--- config.mk ---
export PLATFORM = asap7
export DESIGN_NAME = mul_operand_sequencer
export DESIGN_NICKNAME = d
export VERILOG_FILES = /design/src/rtl/mul_operand_sequencer.sv
export SDC_FILE = /design/constraint.sdc
export NUM_CORES = 1
export LEC_CHECK = 0
export BUFFER_PORTS_ARGS = -buffer_cell BUFx2_ASAP7_75t_R
export CAP_MARGIN = 5
export CORE_ASPECT_RATIO = 2
export CORE_MARGIN = 1
export CORE_UTILIZATION = 53
export CORNER = TC
export DETAILED_ROUTE_END_ITERATION = 16
export GPL_TIMING_DRIVEN = 0
export HOLD_SLACK_MARGIN = 8.0
export PLACE_DENSITY = 0.8
export RECOVER_POWER = 100
export REMOVE_ABC_BUFFERS = 1
export SLEW_MARGIN = 15
export SYNTH_ARGS = -nofsm -noshare
export SYNTH_HDL_FRONTEND = slang
export SYNTH_SLANG_ARGS = --single-unit
--- constraint.sdc ---
# times in ps, capacitances in fF
create_clock -name clk -period 500 [get_ports clk]
set_input_delay 25 -clock clk [delete_from_list [all_inputs] [get_ports clk]]
set_output_delay 25 -clock clk [all_outputs]
set_load 5 [all_outputs]
--- src/rtl/mul_operand_sequencer.sv ---
// mul_operand_sequencer
//   Feeds the repeated-addition multiplier. Operand pairs from a producer are
//   buffered in a DEPTH-entry FIFO and presented on the multiplier's shared
//   data_in bus as A (with a one-cycle start strobe), then B. The sequencer
//   then waits for mul_done, captures the product, and offers it to a consumer
//   over a valid/ready handshake.
//
//   Optional feature macro: MUL_TIMEOUT_EN
//     When defined, a WAIT longer than TIMEOUT_CYCLES cycles ends with an
//     all-ones result and sets the sticky err flag. When undefined, WAIT is
//     unbounded and err is tied low.
//
// Ports
//   clk, rst      rising-edge clock, asynchronous active-high reset
//   in_valid      producer offers {in_a, in_b}
//   in_ready      FIFO not full (from registered occupancy only)
//   in_a, in_b    multiplicand / multiplier operands
//   data_out      drives multiplier data_in (A, then B, held during WAIT)
//   start         one-cycle strobe to the multiplier controller
//   mul_done      multiplier done level (only observed in WAIT)
//   mul_product   multiplier product
//   res_valid     captured product available
//   res_ready     consumer accepts the product
//   res_data      captured product
//   level         FIFO occupancy
//   busy          sequencer is not idle
//   err           sticky timeout flag
module mul_operand_sequencer #(
    parameter int WIDTH          = 16,
    parameter int DEPTH          = 4,
    parameter int TIMEOUT_CYCLES = 1023
) (
    input  logic                     clk,
    input  logic                     rst,
    input  logic                     in_valid,
    output logic                     in_ready,
    input  logic [WIDTH-1:0]         in_a,
    input  logic [WIDTH-1:0]         in_b,
    output logic [WIDTH-1:0]         data_out,
    output logic                     start,
    input  logic                     mul_done,
    input  logic [WIDTH-1:0]         mul_product,
    output logic                     res_valid,
    input  logic                     res_ready,
    output logic [WIDTH-1:0]         res_data,
    output logic [$clog2(DEPTH):0]   level,
    output logic                     busy,
    output logic                     err
);

    localparam int AW = $clog2(DEPTH);
    localparam logic [AW:0] FULL_LEVEL = DEPTH[AW:0];

    if ((DEPTH < 2) || ((DEPTH & (DEPTH - 1)) != 0) || (TIMEOUT_CYCLES < 1)) begin : g_bad_params
        $error("mul_operand_sequencer: DEPTH must be a power of 2 >= 2 and TIMEOUT_CYCLES >= 1");
    end

    typedef enum logic [2:0] {
        S_IDLE,
        S_LOAD_A,
        S_LOAD_B,
        S_WAIT,
        S_RESULT
    } state_t;

    state_t state_q, state_d;

    logic [2*WIDTH-1:0] mem [DEPTH];
    logic [AW-1:0]      wr_ptr, rd_ptr;
    logic [WIDTH-1:0]   head_a, head_b;
    logic [WIDTH-1:0]   b_hold;
    logic [WIDTH-1:0]   res_q;
    logic               push, pop, capture, timeout;

    assign head_a   = mem[rd_ptr][2*WIDTH-1:WIDTH];
    assign head_b   = mem[rd_ptr][WIDTH-1:0];
    assign in_ready = (level != FULL_LEVEL);
    assign push     = in_valid && in_ready;
    assign pop      = (state_q == S_LOAD_B);
    assign capture  = (state_q == S_WAIT) && mul_done;
    assign busy     = (state_q != S_IDLE);
    assign res_data = res_q;

    // State register
    always_ff @(posedge clk or posedge rst) begin
        if (rst) begin
            state_q <= S_IDLE;
        end else begin
            state_q <= state_d;
        end
    end

    // Next-state logic
    always_comb begin
        state_d = state_q;
        case (state_q)
            S_IDLE:   if (level != '0) state_d = S_LOAD_A;
            S_LOAD_A: state_d = S_LOAD_B;
            S_LOAD_B: state_d = S_WAIT;
            S_WAIT:   if (capture || timeout) state_d = S_RESULT;
            S_RESULT: if (res_ready) state_d = S_IDLE;
            default:  state_d = S_IDLE;
        endcase
    end

    // Output logic
    always_comb begin
        data_out  = '0;
        start     = 1'b0;
        res_valid = 1'b0;
        case (state_q)
            S_LOAD_A: begin
                data_out = head_a;
                start    = 1'b1;
            end
            S_LOAD_B: data_out = head_b;
            // head has already been popped, so WAIT drives the saved copy of B
            S_WAIT:   data_out = b_hold;
            S_RESULT: res_valid = 1'b1;
            default:  ;
        endcase
    end

    // FIFO storage (contents need no reset; pointers and level do)
    always_ff @(posedge clk) begin
        if (push) begin
            mem[wr_ptr] <= {in_a, in_b};
        end
    end

    always_ff @(posedge clk or posedge rst) begin
        if (rst) begin
            wr_ptr <= '0;
            rd_ptr <= '0;
            level  <= '0;
            b_hold <= '0;
            res_q  <= '0;
        end else begin
            if (push) wr_ptr <= wr_ptr + 1'b1;
            if (pop) begin
                rd_ptr <= rd_ptr + 1'b1;
                b_hold <= head_b;
            end
            if (push && !pop) begin
                level <= level + 1'b1;
            end else if (!push && pop) begin
                level <= level - 1'b1;
            end
            if (capture) begin
                res_q <= mul_product;
            end else if (timeout) begin
                res_q <= '1;
            end
        end
    end

`ifdef MUL_TIMEOUT_EN
    localparam int CW = $clog2(TIMEOUT_CYCLES + 1);
    localparam logic [CW-1:0] LAST_WAIT = CW'(TIMEOUT_CYCLES - 1);

    logic [CW-1:0] wait_cnt;
    logic          err_q;

    // Counter sits at zero outside WAIT, so it is already clear on entry.
    assign timeout = (state_q == S_WAIT) && !mul_done && (wait_cnt == LAST_WAIT);
    assign err     = err_q;

    always_ff @(posedge clk or posedge rst) begin
        if (rst) begin
            wait_cnt <= '0;
            err_q    <= 1'b0;
        end else begin
            if (state_q != S_WAIT) begin
                wait_cnt <= '0;
            end else begin
                wait_cnt <= wait_cnt + 1'b1;
            end
            if (timeout) err_q <= 1'b1;
        end
    end
`else
    assign timeout = 1'b0;
    assign err     = 1'b0;
`endif

endmodule

==> results of run 1 <==
repair_timing:
| item | in CTS | in global routing |
|---|---|---|
| hold endpoints to repair | 193 | 9 |
| hold buffers | 187 | 5 |
| setup buffers | 0 | 0 |
stage by stage:
step	worst slack [ps]	cell area [sq um]	setup TNS [ps]	total power [uW]	util
2_1_floorplan	-322	112	-11689	1900	-
3_3_place_gp	-516	123	-25519	2080	0.564
3_5_place_dp	109	127	0	2150	0.584
4_1_cts	15.3	147	0	2610	0.673
5_1_grt	1.53	145	0	2680	0.667
6_report	12.1	145	0	2600	0.667
logic make-up (layout without fill, tap and decap cells):
| kind of cell | Yosys count | in the layout |
|---|---|---|
| compound gates | 282 | 282 |
| xor+xnor | 6 | 6 |
| buf+inv | 161 | 432 |
| other cells | 2 | 43 |
| flops | 170 | 170 |
| simple gates | 256 | 256 |
worst max-delay path, cell delays in order (launching register included):
cell,delay (ps)
DFFASRHQNx1,121
INVx2,73
AND4x2,84
AO32x1,41
OR3x1,22
BUFx2,30
state kept, by name, indices dropped and copies added (netlist names):
signal,count
state_q,3
wr_ptr,2
rd_ptr,2
level,3
res_data,16
b_hold,16
mem,128
final cells by class:
cell class / count / area (sq um)
Timing Repair Buffer: 306 / 23.7
Sequential cell: 170 / 53.2
Fill cell: 1067 / 72.4
Inverter: 94 / 4.18
Tap cell: 154 / 4.49
Tie cell: 43 / 1.88
Clock inverter: 9 / 0.846
Multi-Input combinational cell: 544 / 52.0
Clock buffer: 23 / 4.97
how the worst min path moves through the flow:
stage / startpoint / endpoint / slack, ps / cells past startpoint
2_1_floorplan: in_b[0] / mem[1][0]$_DFFE_PP_ / 33 / 1
3_3_place_gp: res_ready / state_q[2]$_DFFE_PP0P_ / 52 / 3
3_5_place_dp: rst / res_data[0]$_DFFE_PP0P_ / 46 / 2
4_1_cts: rst / res_data[4]$_DFFE_PP0P_ / 9 / 6
5_1_grt: mul_product[9] / res_data[9]$_DFFE_PP0P_ / 8 / 5
6_report: mul_product[6] / res_data[6]$_DFFE_PP0P_ / 13 / 5
layer usage:
metal / up-vias / routed length [um]
M7: - / 0
M5: 0 / 53
M4: 49 / 223
M1: 3461 / -
M2: 4790 / 820
M3: 462 / 1380
M6: 0 / 0
cell usage in the layout (no fill, tap or decap), types with 6 or more instances in the layout:
master and instances:
BUFx2 290, DFFHQNx1 128, AO21x1 117, INVx1 90, NAND2x1 89, NOR2x1 85, DFFASRHQNx1 42, TIEHIx1 42
OA211x2 38, OA21x2 37, AND3x1 36, AOI21x1 32, AO21x2 28, OR3x1 21, BUFx10 19, AO32x1 17
OR2x2 15, BUFx6f 14, OAI21x1 13, XNOR2x2 6
power by group:
group	leakage (uW)	switching, uW	internal (uW)
Clock	0.00854	161	218
Combinational	0.0691	654	635
Sequential	0.0369	167	763
Total	0.115	982	1620
==> impl_metrics.ini, run 1 <==
[sta]
worst_pin_slew_ps = 282
timing.hold.ws_ps = 12.5
rsz0062_at_grt = no
finalSetupViolCount = 0
skew_ps = 5.54
hold_viol_final = 0
min_period_ps = 488
slew-limit-headroom = 0.120
fmax_mhz = 2050
period_share = 0.976
drv_slew = 0

[status]
outcome = completed

[synthesis]
yosysSeqAreaShare = 0.453
synth_comb_area_leader = compound AO/OA/AOI/OAI gates
ys.flop_type = DFFHQNx1
synth_compound_area_frac = 0.243
yosys.area_share.simple = 0.194
synth-xor-area-share = 0.00820
ys_warn_count = 1
synth_area_sq_um = 117
synth_area_leader_cell = DFFHQNx1
synthCells = 877
synthAdderAreaFrac = 0
async_reset_ff_frac = 0.247
synthTopCellsByCount = 128 x DFFHQNx1, 117 x AO21x1, 91 x INVx1
synth_seq_cells = 170
syn_area_per_cell_sq_um = 0.134
synth.most_common_cell = DFFHQNx1
synth_top_cells_by_area = DFFHQNx1 32%, DFFASRHQNx1 14%, AO21x1 8.7%, NAND2x1 6.5%, NOR2x1 6.3%
yosysTopAreaCellShare = 0.318
yosysUniqueCellTypes = 34

[worst_hold_path]
hold_class = in -> reg

[setup_path]
reg2regPathDepth = 4
worstPathMaxFanout = 19
crit_path_start_kind = flop
rrSetupSlack_ps = 64
critical_path_class = reg -> out
r2r_end = mem[2][18]$_DFFE_PP_
r2r-start = level[1]$_DFFE_PP0P_
critPathCapture = data_out[0]
cp.arrival_ps = 463
cp-startpoint = rd_ptr[0]$_DFFE_PP0P_
critPathCaptureType = output pin
crit_required_ps = 475

[routing]
routedWlPerCell_um = 1.85
num_vias = 8762
ant_nets = 0
wl_mm = 2.48
drtIter0Drc = 210
viasPerCell = 6.52
dr.pass1.iters = 4
drc = 0

[clock_tree]
cts-buffers-inserted = 17
clock-sinks = 170
cts.clk_slew.worst_paths_ps = 18
post_cts_resized = 0
cts_max_level = 4
cts_tree = built
cts_buffer_depth = 2
clock_latency_ps = 86
clockRootBuffer = BUFx4

[cells_and_area]
antennaDiodeCount = 0
final_layout_size_suffix_gt1_frac = 0.395
area_delta_synth_final_pct = 23.8
fin_cells = 1343
nets = 1229

[power]
ir_drop_uv = 8070
p_per_area_nw_per_um2 = 17900
p_leak_uw = 0.115

[die]
start_util = 0.539
core_sq_um = 218
io_pins = 93
die-height_um = 23.0
die-area_sq_um = 289
rows = 77
die_w_um = 12.5

[grt]
grt_pass1_vias = 8352
overflow = 0
m4_usage = 0.0280
grt_usage = 0.108
grt_pass1_wl_mm = 3.97
grt_util_m2 = 0.216
grt_max_degree = 35
m3_usage = 0.249
grt_busiest_layer = M3

[job]
cap_violations = 0

[place]
gp_congestion = 0.533
dp.final_hpwl_mm = 1.55
port_buffers = 91
dp.cells = 1119
Power figures use the tool's default switching activity.
==> run 2: changes to the inputs <==
--- a/config.mk
+++ b/config.mk
@@ -5,16 +5,18 @@
 export SDC_FILE = /design/constraint.sdc
 export NUM_CORES = 1
 export LEC_CHECK = 0
+export ABC_AREA = 1
 export BUFFER_PORTS_ARGS = -buffer_cell BUFx2_ASAP7_75t_R
 export CAP_MARGIN = 5
 export CORE_ASPECT_RATIO = 2
 export CORE_MARGIN = 1
 export CORE_UTILIZATION = 53
 export CORNER = TC
+export CTS_BUF_LIST = BUFx16f_ASAP7_75t_R
 export DETAILED_ROUTE_END_ITERATION = 16
 export GPL_TIMING_DRIVEN = 0
 export HOLD_SLACK_MARGIN = 8.0
-export PLACE_DENSITY = 0.8
+export PLACE_DENSITY = 0.79
 export RECOVER_POWER = 100
 export REMOVE_ABC_BUFFERS = 1
 export SLEW_MARGIN = 15
==> run 2 against run 1 <==
Via count down 4.1%. Highest routed layer unchanged. Global-route usage down 0.67 points. Total power up 1.8%. Critical path depth down 1.
==> impl_metrics.ini, run 2 <==
[cells_and_area]
largest_reg_flops = 128
top_register = mem
area_delta_synth_final_pct = 19.6
final_cell_mix = 190 x OAI21x1, 165 x BUFx2, 148 x AO21x1, 128 x DFFHQNx1, 87 x INVx1
nets = 1119
antennaDiodeCount = 0
final_layout_size_suffix_gt1_frac = 0.258
final_util = 0.644
fin_area_sq_um = 144
final.fill_count = 1152
final_common_cell = OAI21x1

[synthesis]
synthCells = 887
synth_top_cells_by_area = DFFHQNx1 31%, OAI21x1 18%, DFFASRHQNx1 13%, AO21x1 11%, NAND2x1 5.4%
synth.most_common_cell = OAI21x1
synth_area_sq_um = 121
ys.flop_type = DFFHQNx1
synthTopCellsByCount = 190 x OAI21x1, 148 x AO21x1, 128 x DFFHQNx1
synth_area_leader_cell = DFFHQNx1
yosysSeqAreaShare = 0.442
ys_warn_count = 1
syn_area_per_cell_sq_um = 0.136
synth_seq_cells = 170
async_reset_ff_frac = 0.247
yosysTopAreaCellShare = 0.310
yosysUniqueCellTypes = 25

[die]
core_sq_um = 224
rows = 78
die-height_um = 23.3
io_pins = 93
start_util = 0.538
die-area_sq_um = 295
die_w_um = 12.7

[sta]
fmax_mhz = 2050
worst_slack_ps = 12.8
timing.hold.ws_ps = 14.4
rsz0062_at_grt = yes
min_period_ps = 487
period_share = 0.974
slew-limit-headroom = 0.194
skew_ps = 7.97
drv_slew = 0
hold_viol_final = 0
finalSetupViolCount = 0
worst_pin_slew_ps = 258

[clock_tree]
cts-buffers-inserted = 17
cts_max_level = 4
cts_buffer_depth = 2
clock_latency_ps = 62
cts_tree = built
post_cts_resized = 0
clockRootBuffer = BUFx16f
clock-sinks = 170
cts.clk_slew.worst_paths_ps = 12

[grt]
grt_usage = 0.101
overflow = 0
grt_pass1_vias = 7941
grt_max_degree = 64
grt_pass1_wl_mm = 3.86

[routing]
ant_nets = 0
dr.pass1.iters = 4
viasPerCell = 6.80
drc = 0
wl_mm = 2.38
drtIter0Drc = 80
num_vias = 8401
routedWlPerCell_um = 1.93

[setup_path]
cp.arrival_ps = 534
critPathCaptureType = flop
critical_path_class = reg -> reg
worstPathMaxFanout = 63
crit_path_start_kind = flop
crit_required_ps = 546

[status]
outcome = completed

[place]
port_buffers = 91
place_ws_ps = 31.8
place_area_sq_um = 133
gp_congestion = 0.509
dp.final_hpwl_mm = 1.55

[power]
ir_drop_uv = 8070
p_leak_uw = 0.111
power_uw = 2640
p_per_area_nw_per_um2 = 18300

[worst_hold_path]
hold_class = in -> reg

[job]
cap_violations = 0
-- run 2: cell types whose count changed in the layout (fill, tap and decap cells not counted), moves of 15 or more --
cell,before,now
BUFx2,290,165
AO32x1,17,0
BUFx16f,0,21
OR3x1,21,3
AO21x2,28,0
OA211x2,38,0
AO21x1,117,148
OAI21x1,13,190
NAND2x1,89,74
AND3x1,36,2
NOR2x1,85,35
BUFx10,19,1
-- run 2: logic make-up after synthesis --
logic type,share of synthesized area
DFF,0.442
buffers and inverters,0.0799
and+or+nand+nor,0.101
other,0.000726
xor gates and xnor gates,0.00798
AOI/OAI and AO/OA,0.369
-- run 2: repair_timing --
| item | CTS | global route |
|---|---|---|
| setup buffers | 0 | 0 |
| endpoints found under the hold margin | 166 | 0 |
| hold buffers | 69 | 0 |
| setup endpoints to repair | 0 | 1 |
-- run 2: area by class of cell --
type                    count  area [sq um]  area share
clock inverters            15          1.04     0.00718
clock buffers              17          5.45      0.0378
repair buffers            189          16.6       0.115
tie cells                  43          1.88      0.0130
inverters                  86          3.81      0.0264
flip-flops and latches    170          53.2       0.369
multi-input cells         559          57.6       0.399
well taps                 156          4.55      0.0315
-- run 2: per-stage QoR --
| stage | std cells | setup TNS, ps |
|---|---|---|
| 6_report | 1235 | 0 |
| 5_1_grt | 1235 | -12.9 |
| 4_1_cts | 1235 | 0 |
| 3_5_place_dp | 1134 | 0 |
| 3_3_place_gp | 1105 | -40088 |
| 2_1_floorplan | 858 | -17420 |
-- run 2: layer usage --
layer  wire, um  track usage
M2          841        0.213
M3         1280        0.225
M4          213       0.0267
M5           45       0.0241
M6            0            0
M7            0            0
-- run 2: final timing paths --
kind | slack, ps | start | endpoint | cells past startpoint
min | 14 | in_a[15] | mem[3][31]$_DFFE_PP_ | 4
min in group asynchronous | 46 | rst | b_hold[2]$_DFFE_PP0P_ | 4
min reg2reg | 58 | b_hold[6]$_DFFE_PP0P_ | b_hold[6]$_DFFE_PP0P_ | 1
max in group asynchronous | 325 | rst | res_data[4]$_DFFE_PP0P_ | 5
max reg2reg | 13 | level[2]$_DFFE_PP0P_ | mem[2][20]$_DFFE_PP_ | 4
max | 13 | level[2]$_DFFE_PP0P_ | mem[2][20]$_DFFE_PP_ | 4
-- run 2: worst max-delay path: stages (launching register included) --
cell         delay (ps)
DFFASRHQNx1          77
OAI21x1              66
NOR2x2              115
NAND2x2             164
OAI21x1              25
-- run 2: power by group --
group	switching (uW)	leakage (uW)	total [uW]	internal (uW)
Sequential	140	0.0369	907	766
Combinational	772	0.0643	1330	554
Clock	169	0.00975	411	242
Total	1080	0.111	2640	1560
==> run 3: changes to the inputs <==
--- a/config.mk
+++ b/config.mk
@@ -13,8 +13,8 @@
 export CORE_UTILIZATION = 53
 export CORNER = TC
 export CTS_BUF_LIST = BUFx16f_ASAP7_75t_R
+export CTS_CLUSTER_SIZE = 28
 export DETAILED_ROUTE_END_ITERATION = 16
-export GPL_TIMING_DRIVEN = 0
 export HOLD_SLACK_MARGIN = 8.0
 export PLACE_DENSITY = 0.79
 export RECOVER_POWER = 100
==> constraint.sdc (replaced) <==
# times in ps, capacitances in fF
create_clock -name clk -period 575 [get_ports clk]
set_input_delay 28.75 -clock clk [delete_from_list [all_inputs] [get_ports clk]]
set_output_delay 28.75 -clock clk [all_outputs]
set_load 5 [all_outputs]
==> run 3 against run 2 <==
The flow now finishes with violations (max-slew violations). Maximum frequency shrank 0.79%. Via count is 3.8% lower. Design area down 3.6%. Critical path depth increased by 1. Clock power shrank 16%. Sequential share of layout area up 1.4 points. Non-clock buffer count down 29.
==> impl_metrics.ini, run 3 (synthesized netlist as in run 2, its figures left out) <==
[clock_tree]
cts_setup_buffers = 0
clock-sinks = 170
cts_tree = built
clock_latency_ps = 60
post_cts_resized = 0
cts_buffer_depth = 2
cts_max_level = 4
cts-buffers-inserted = 17
cts.clk_slew.worst_paths_ps = 12
clockRootBuffer = BUFx16f

[sta]
drv_slew = 75
min_period_ps = 491
timing.hold.ws_ps = 11.2
slew-limit-headroom = -0.220
worst_pin_slew_ps = 390
period_share = 0.854
finalSetupViolCount = 0
hold_viol_final = 0
fmax_mhz = 2040
skew_ps = 6.08
rsz0062_at_grt = no

[routing]
drtIter0Drc = 143
dr.pass1.iters = 4
wl_mm = 2.36
drc = 0
viasPerCell = 6.70
num_vias = 8083
routedWlPerCell_um = 1.96
ant_nets = 0

[grt]
grt_usage = 0.101
grt_max_degree = 88
grt_pass1_wl_mm = 3.83
grt_pass1_vias = 7822
overflow = 0

[setup_path]
crit_required_ps = 618
r2r_end = mem[3][21]$_DFFE_PP_
critical_path_class = reg -> reg
worstPathMaxFanout = 32
critPathCaptureType = flop
rrSetupSlack_ps = 84
cp_top_family = simple AND/OR/NAND/NOR gates
worst_path_most_repeated_cell = OAI21x1
r2r-start = level[0]$_DFFE_PP0P_
slowest_stage = NAND2x1
crit_chain = NAND2x2 > OAI21x1 > NOR2x1 > NAND2x1 > OAI21x1
path_buf_inv = 0
reg2regPathDepth = 5
max_stage_delay_ps = 204
crit_path_start_kind = flop
cp.arrival_ps = 534

[cells_and_area]
final_cell_mix = 190 x OAI21x1, 153 x BUFx2, 148 x AO21x1, 128 x DFFHQNx1, 92 x INVx1
final_util = 0.620
final_common_cell = OAI21x1
area_delta_synth_final_pct = 15.3
largest_reg_flops = 128
nets = 1090
final_layout_size_suffix_gt1_frac = 0.230
top_register = mem
antennaDiodeCount = 0

[place]
port_buffers = 91
gp_congestion = 0.520
dp.final_hpwl_mm = 1.51

[worst_hold_path]
hold_path_startpoint = mul_product[1]
whs_path_depth = 3
min_to = res_data[1]$_DFFE_PP0P_
hold_class = in -> reg

[status]
outcome = finished with violations
failed_checks = max-slew violations

[power]
ir_drop_uv = 9940
p_leak_uw = 0.102
p_per_area_nw_per_um2 = 16000

[die]
core_sq_um = 224
die-area_sq_um = 295
rows = 78
die_w_um = 12.7
start_util = 0.538
io_pins = 93
die-height_um = 23.3

[job]
cap_violations = 0
## run 3: cell count changes in the layout (fill, tap and decap cells not counted), moves of 2 or more
cell	before	now
BUFx12f	3	0
BUFx16f	21	17
BUFx2	165	153
BUFx3	0	6
BUFx6f	16	1
INVx1	87	92
INVx3	4	2
NAND2x1	74	76
NAND2x2	5	3
## run 3: worst reg2reg max path, stage delays in order, from the launching register on
cell and delay (ps):
DFFASRHQNx1 71, NAND2x2 16, OAI21x1 52, NOR2x1 88, NAND2x1 205, OAI21x1 43
## run 3: routing by layer
metal / global-route usage / vias to the layer above / routed length [um]
M4: 0.0220 / 52 / 167
M5: 0.0296 / 0 / 57
M7: 0 / - / 0
M6: 0 / 0 / 0
M3: 0.229 / 356 / 1300
M2: 0.205 / 4466 / 834
M1: - / 3209 / -
## run 3: power breakdown
part	leakage (uW)	internal (uW)	total, uW	switching, uW
Combinational	0.0562	429	1090	663
Sequential	0.0369	667	779	112
Clock	0.00934	207	347	139
Total	0.102	1300	2220	915
## run 3: timing repair
item,CTS,global route
setup endpoints to repair,0,0
hold buffers,55,0
endpoints found under the hold margin,136,0
## run 3: worst max-delay path by stage
stage                                startpoint                     to  slack (ps)  depth (start not counted)
final                      level[0]$_DFFE_PP0P_   mem[3][21]$_DFFE_PP_          84                          5
after global routing       level[2]$_DFFE_PP0P_   mem[3][11]$_DFFE_PP_          66                          4
after CTS                  level[0]$_DFFE_PP0P_  wr_ptr[1]$_DFFE_PP0P_         134                          6
after detailed placement   level[0]$_DFFE_PP0P_  wr_ptr[1]$_DFFE_PP0P_         147                          6
after global placement     level[0]$_DFFE_PP0P_  wr_ptr[1]$_DFFE_PP0P_         151                          6
after floorplan           rd_ptr[1]$_DFFE_PP0P_           data_out[10]        -334                          5
## run 3: final cells by class
class | count | area (sq um)
clock inverter | 15 | 0.802
multi-input combinational | 559 | 57.4
clock buffer | 17 | 5.45
tap | 156 | 4.55
sequential | 170 | 53.2
timing repair buffer | 160 | 11.8
fill | 1160 | 85.1
tie | 43 | 1.88
inverter | 86 | 3.81
## run 3: per-stage QoR
step | instances | total power, uW | instance area [sq um] | setup slack (ps) | TNS (ps)
CTS | 1206 | 2230 | 139 | 134 | 0
floorplan | 858 | 1710 | 116 | -334 | -10430
global placement | 1119 | 1870 | 129 | 151 | 0
finish | 1206 | 2220 | 139 | 83.9 | 0
detailed placement | 1119 | 1880 | 129 | 147 | 0
global route | 1206 | 2300 | 139 | 66.3 | 0
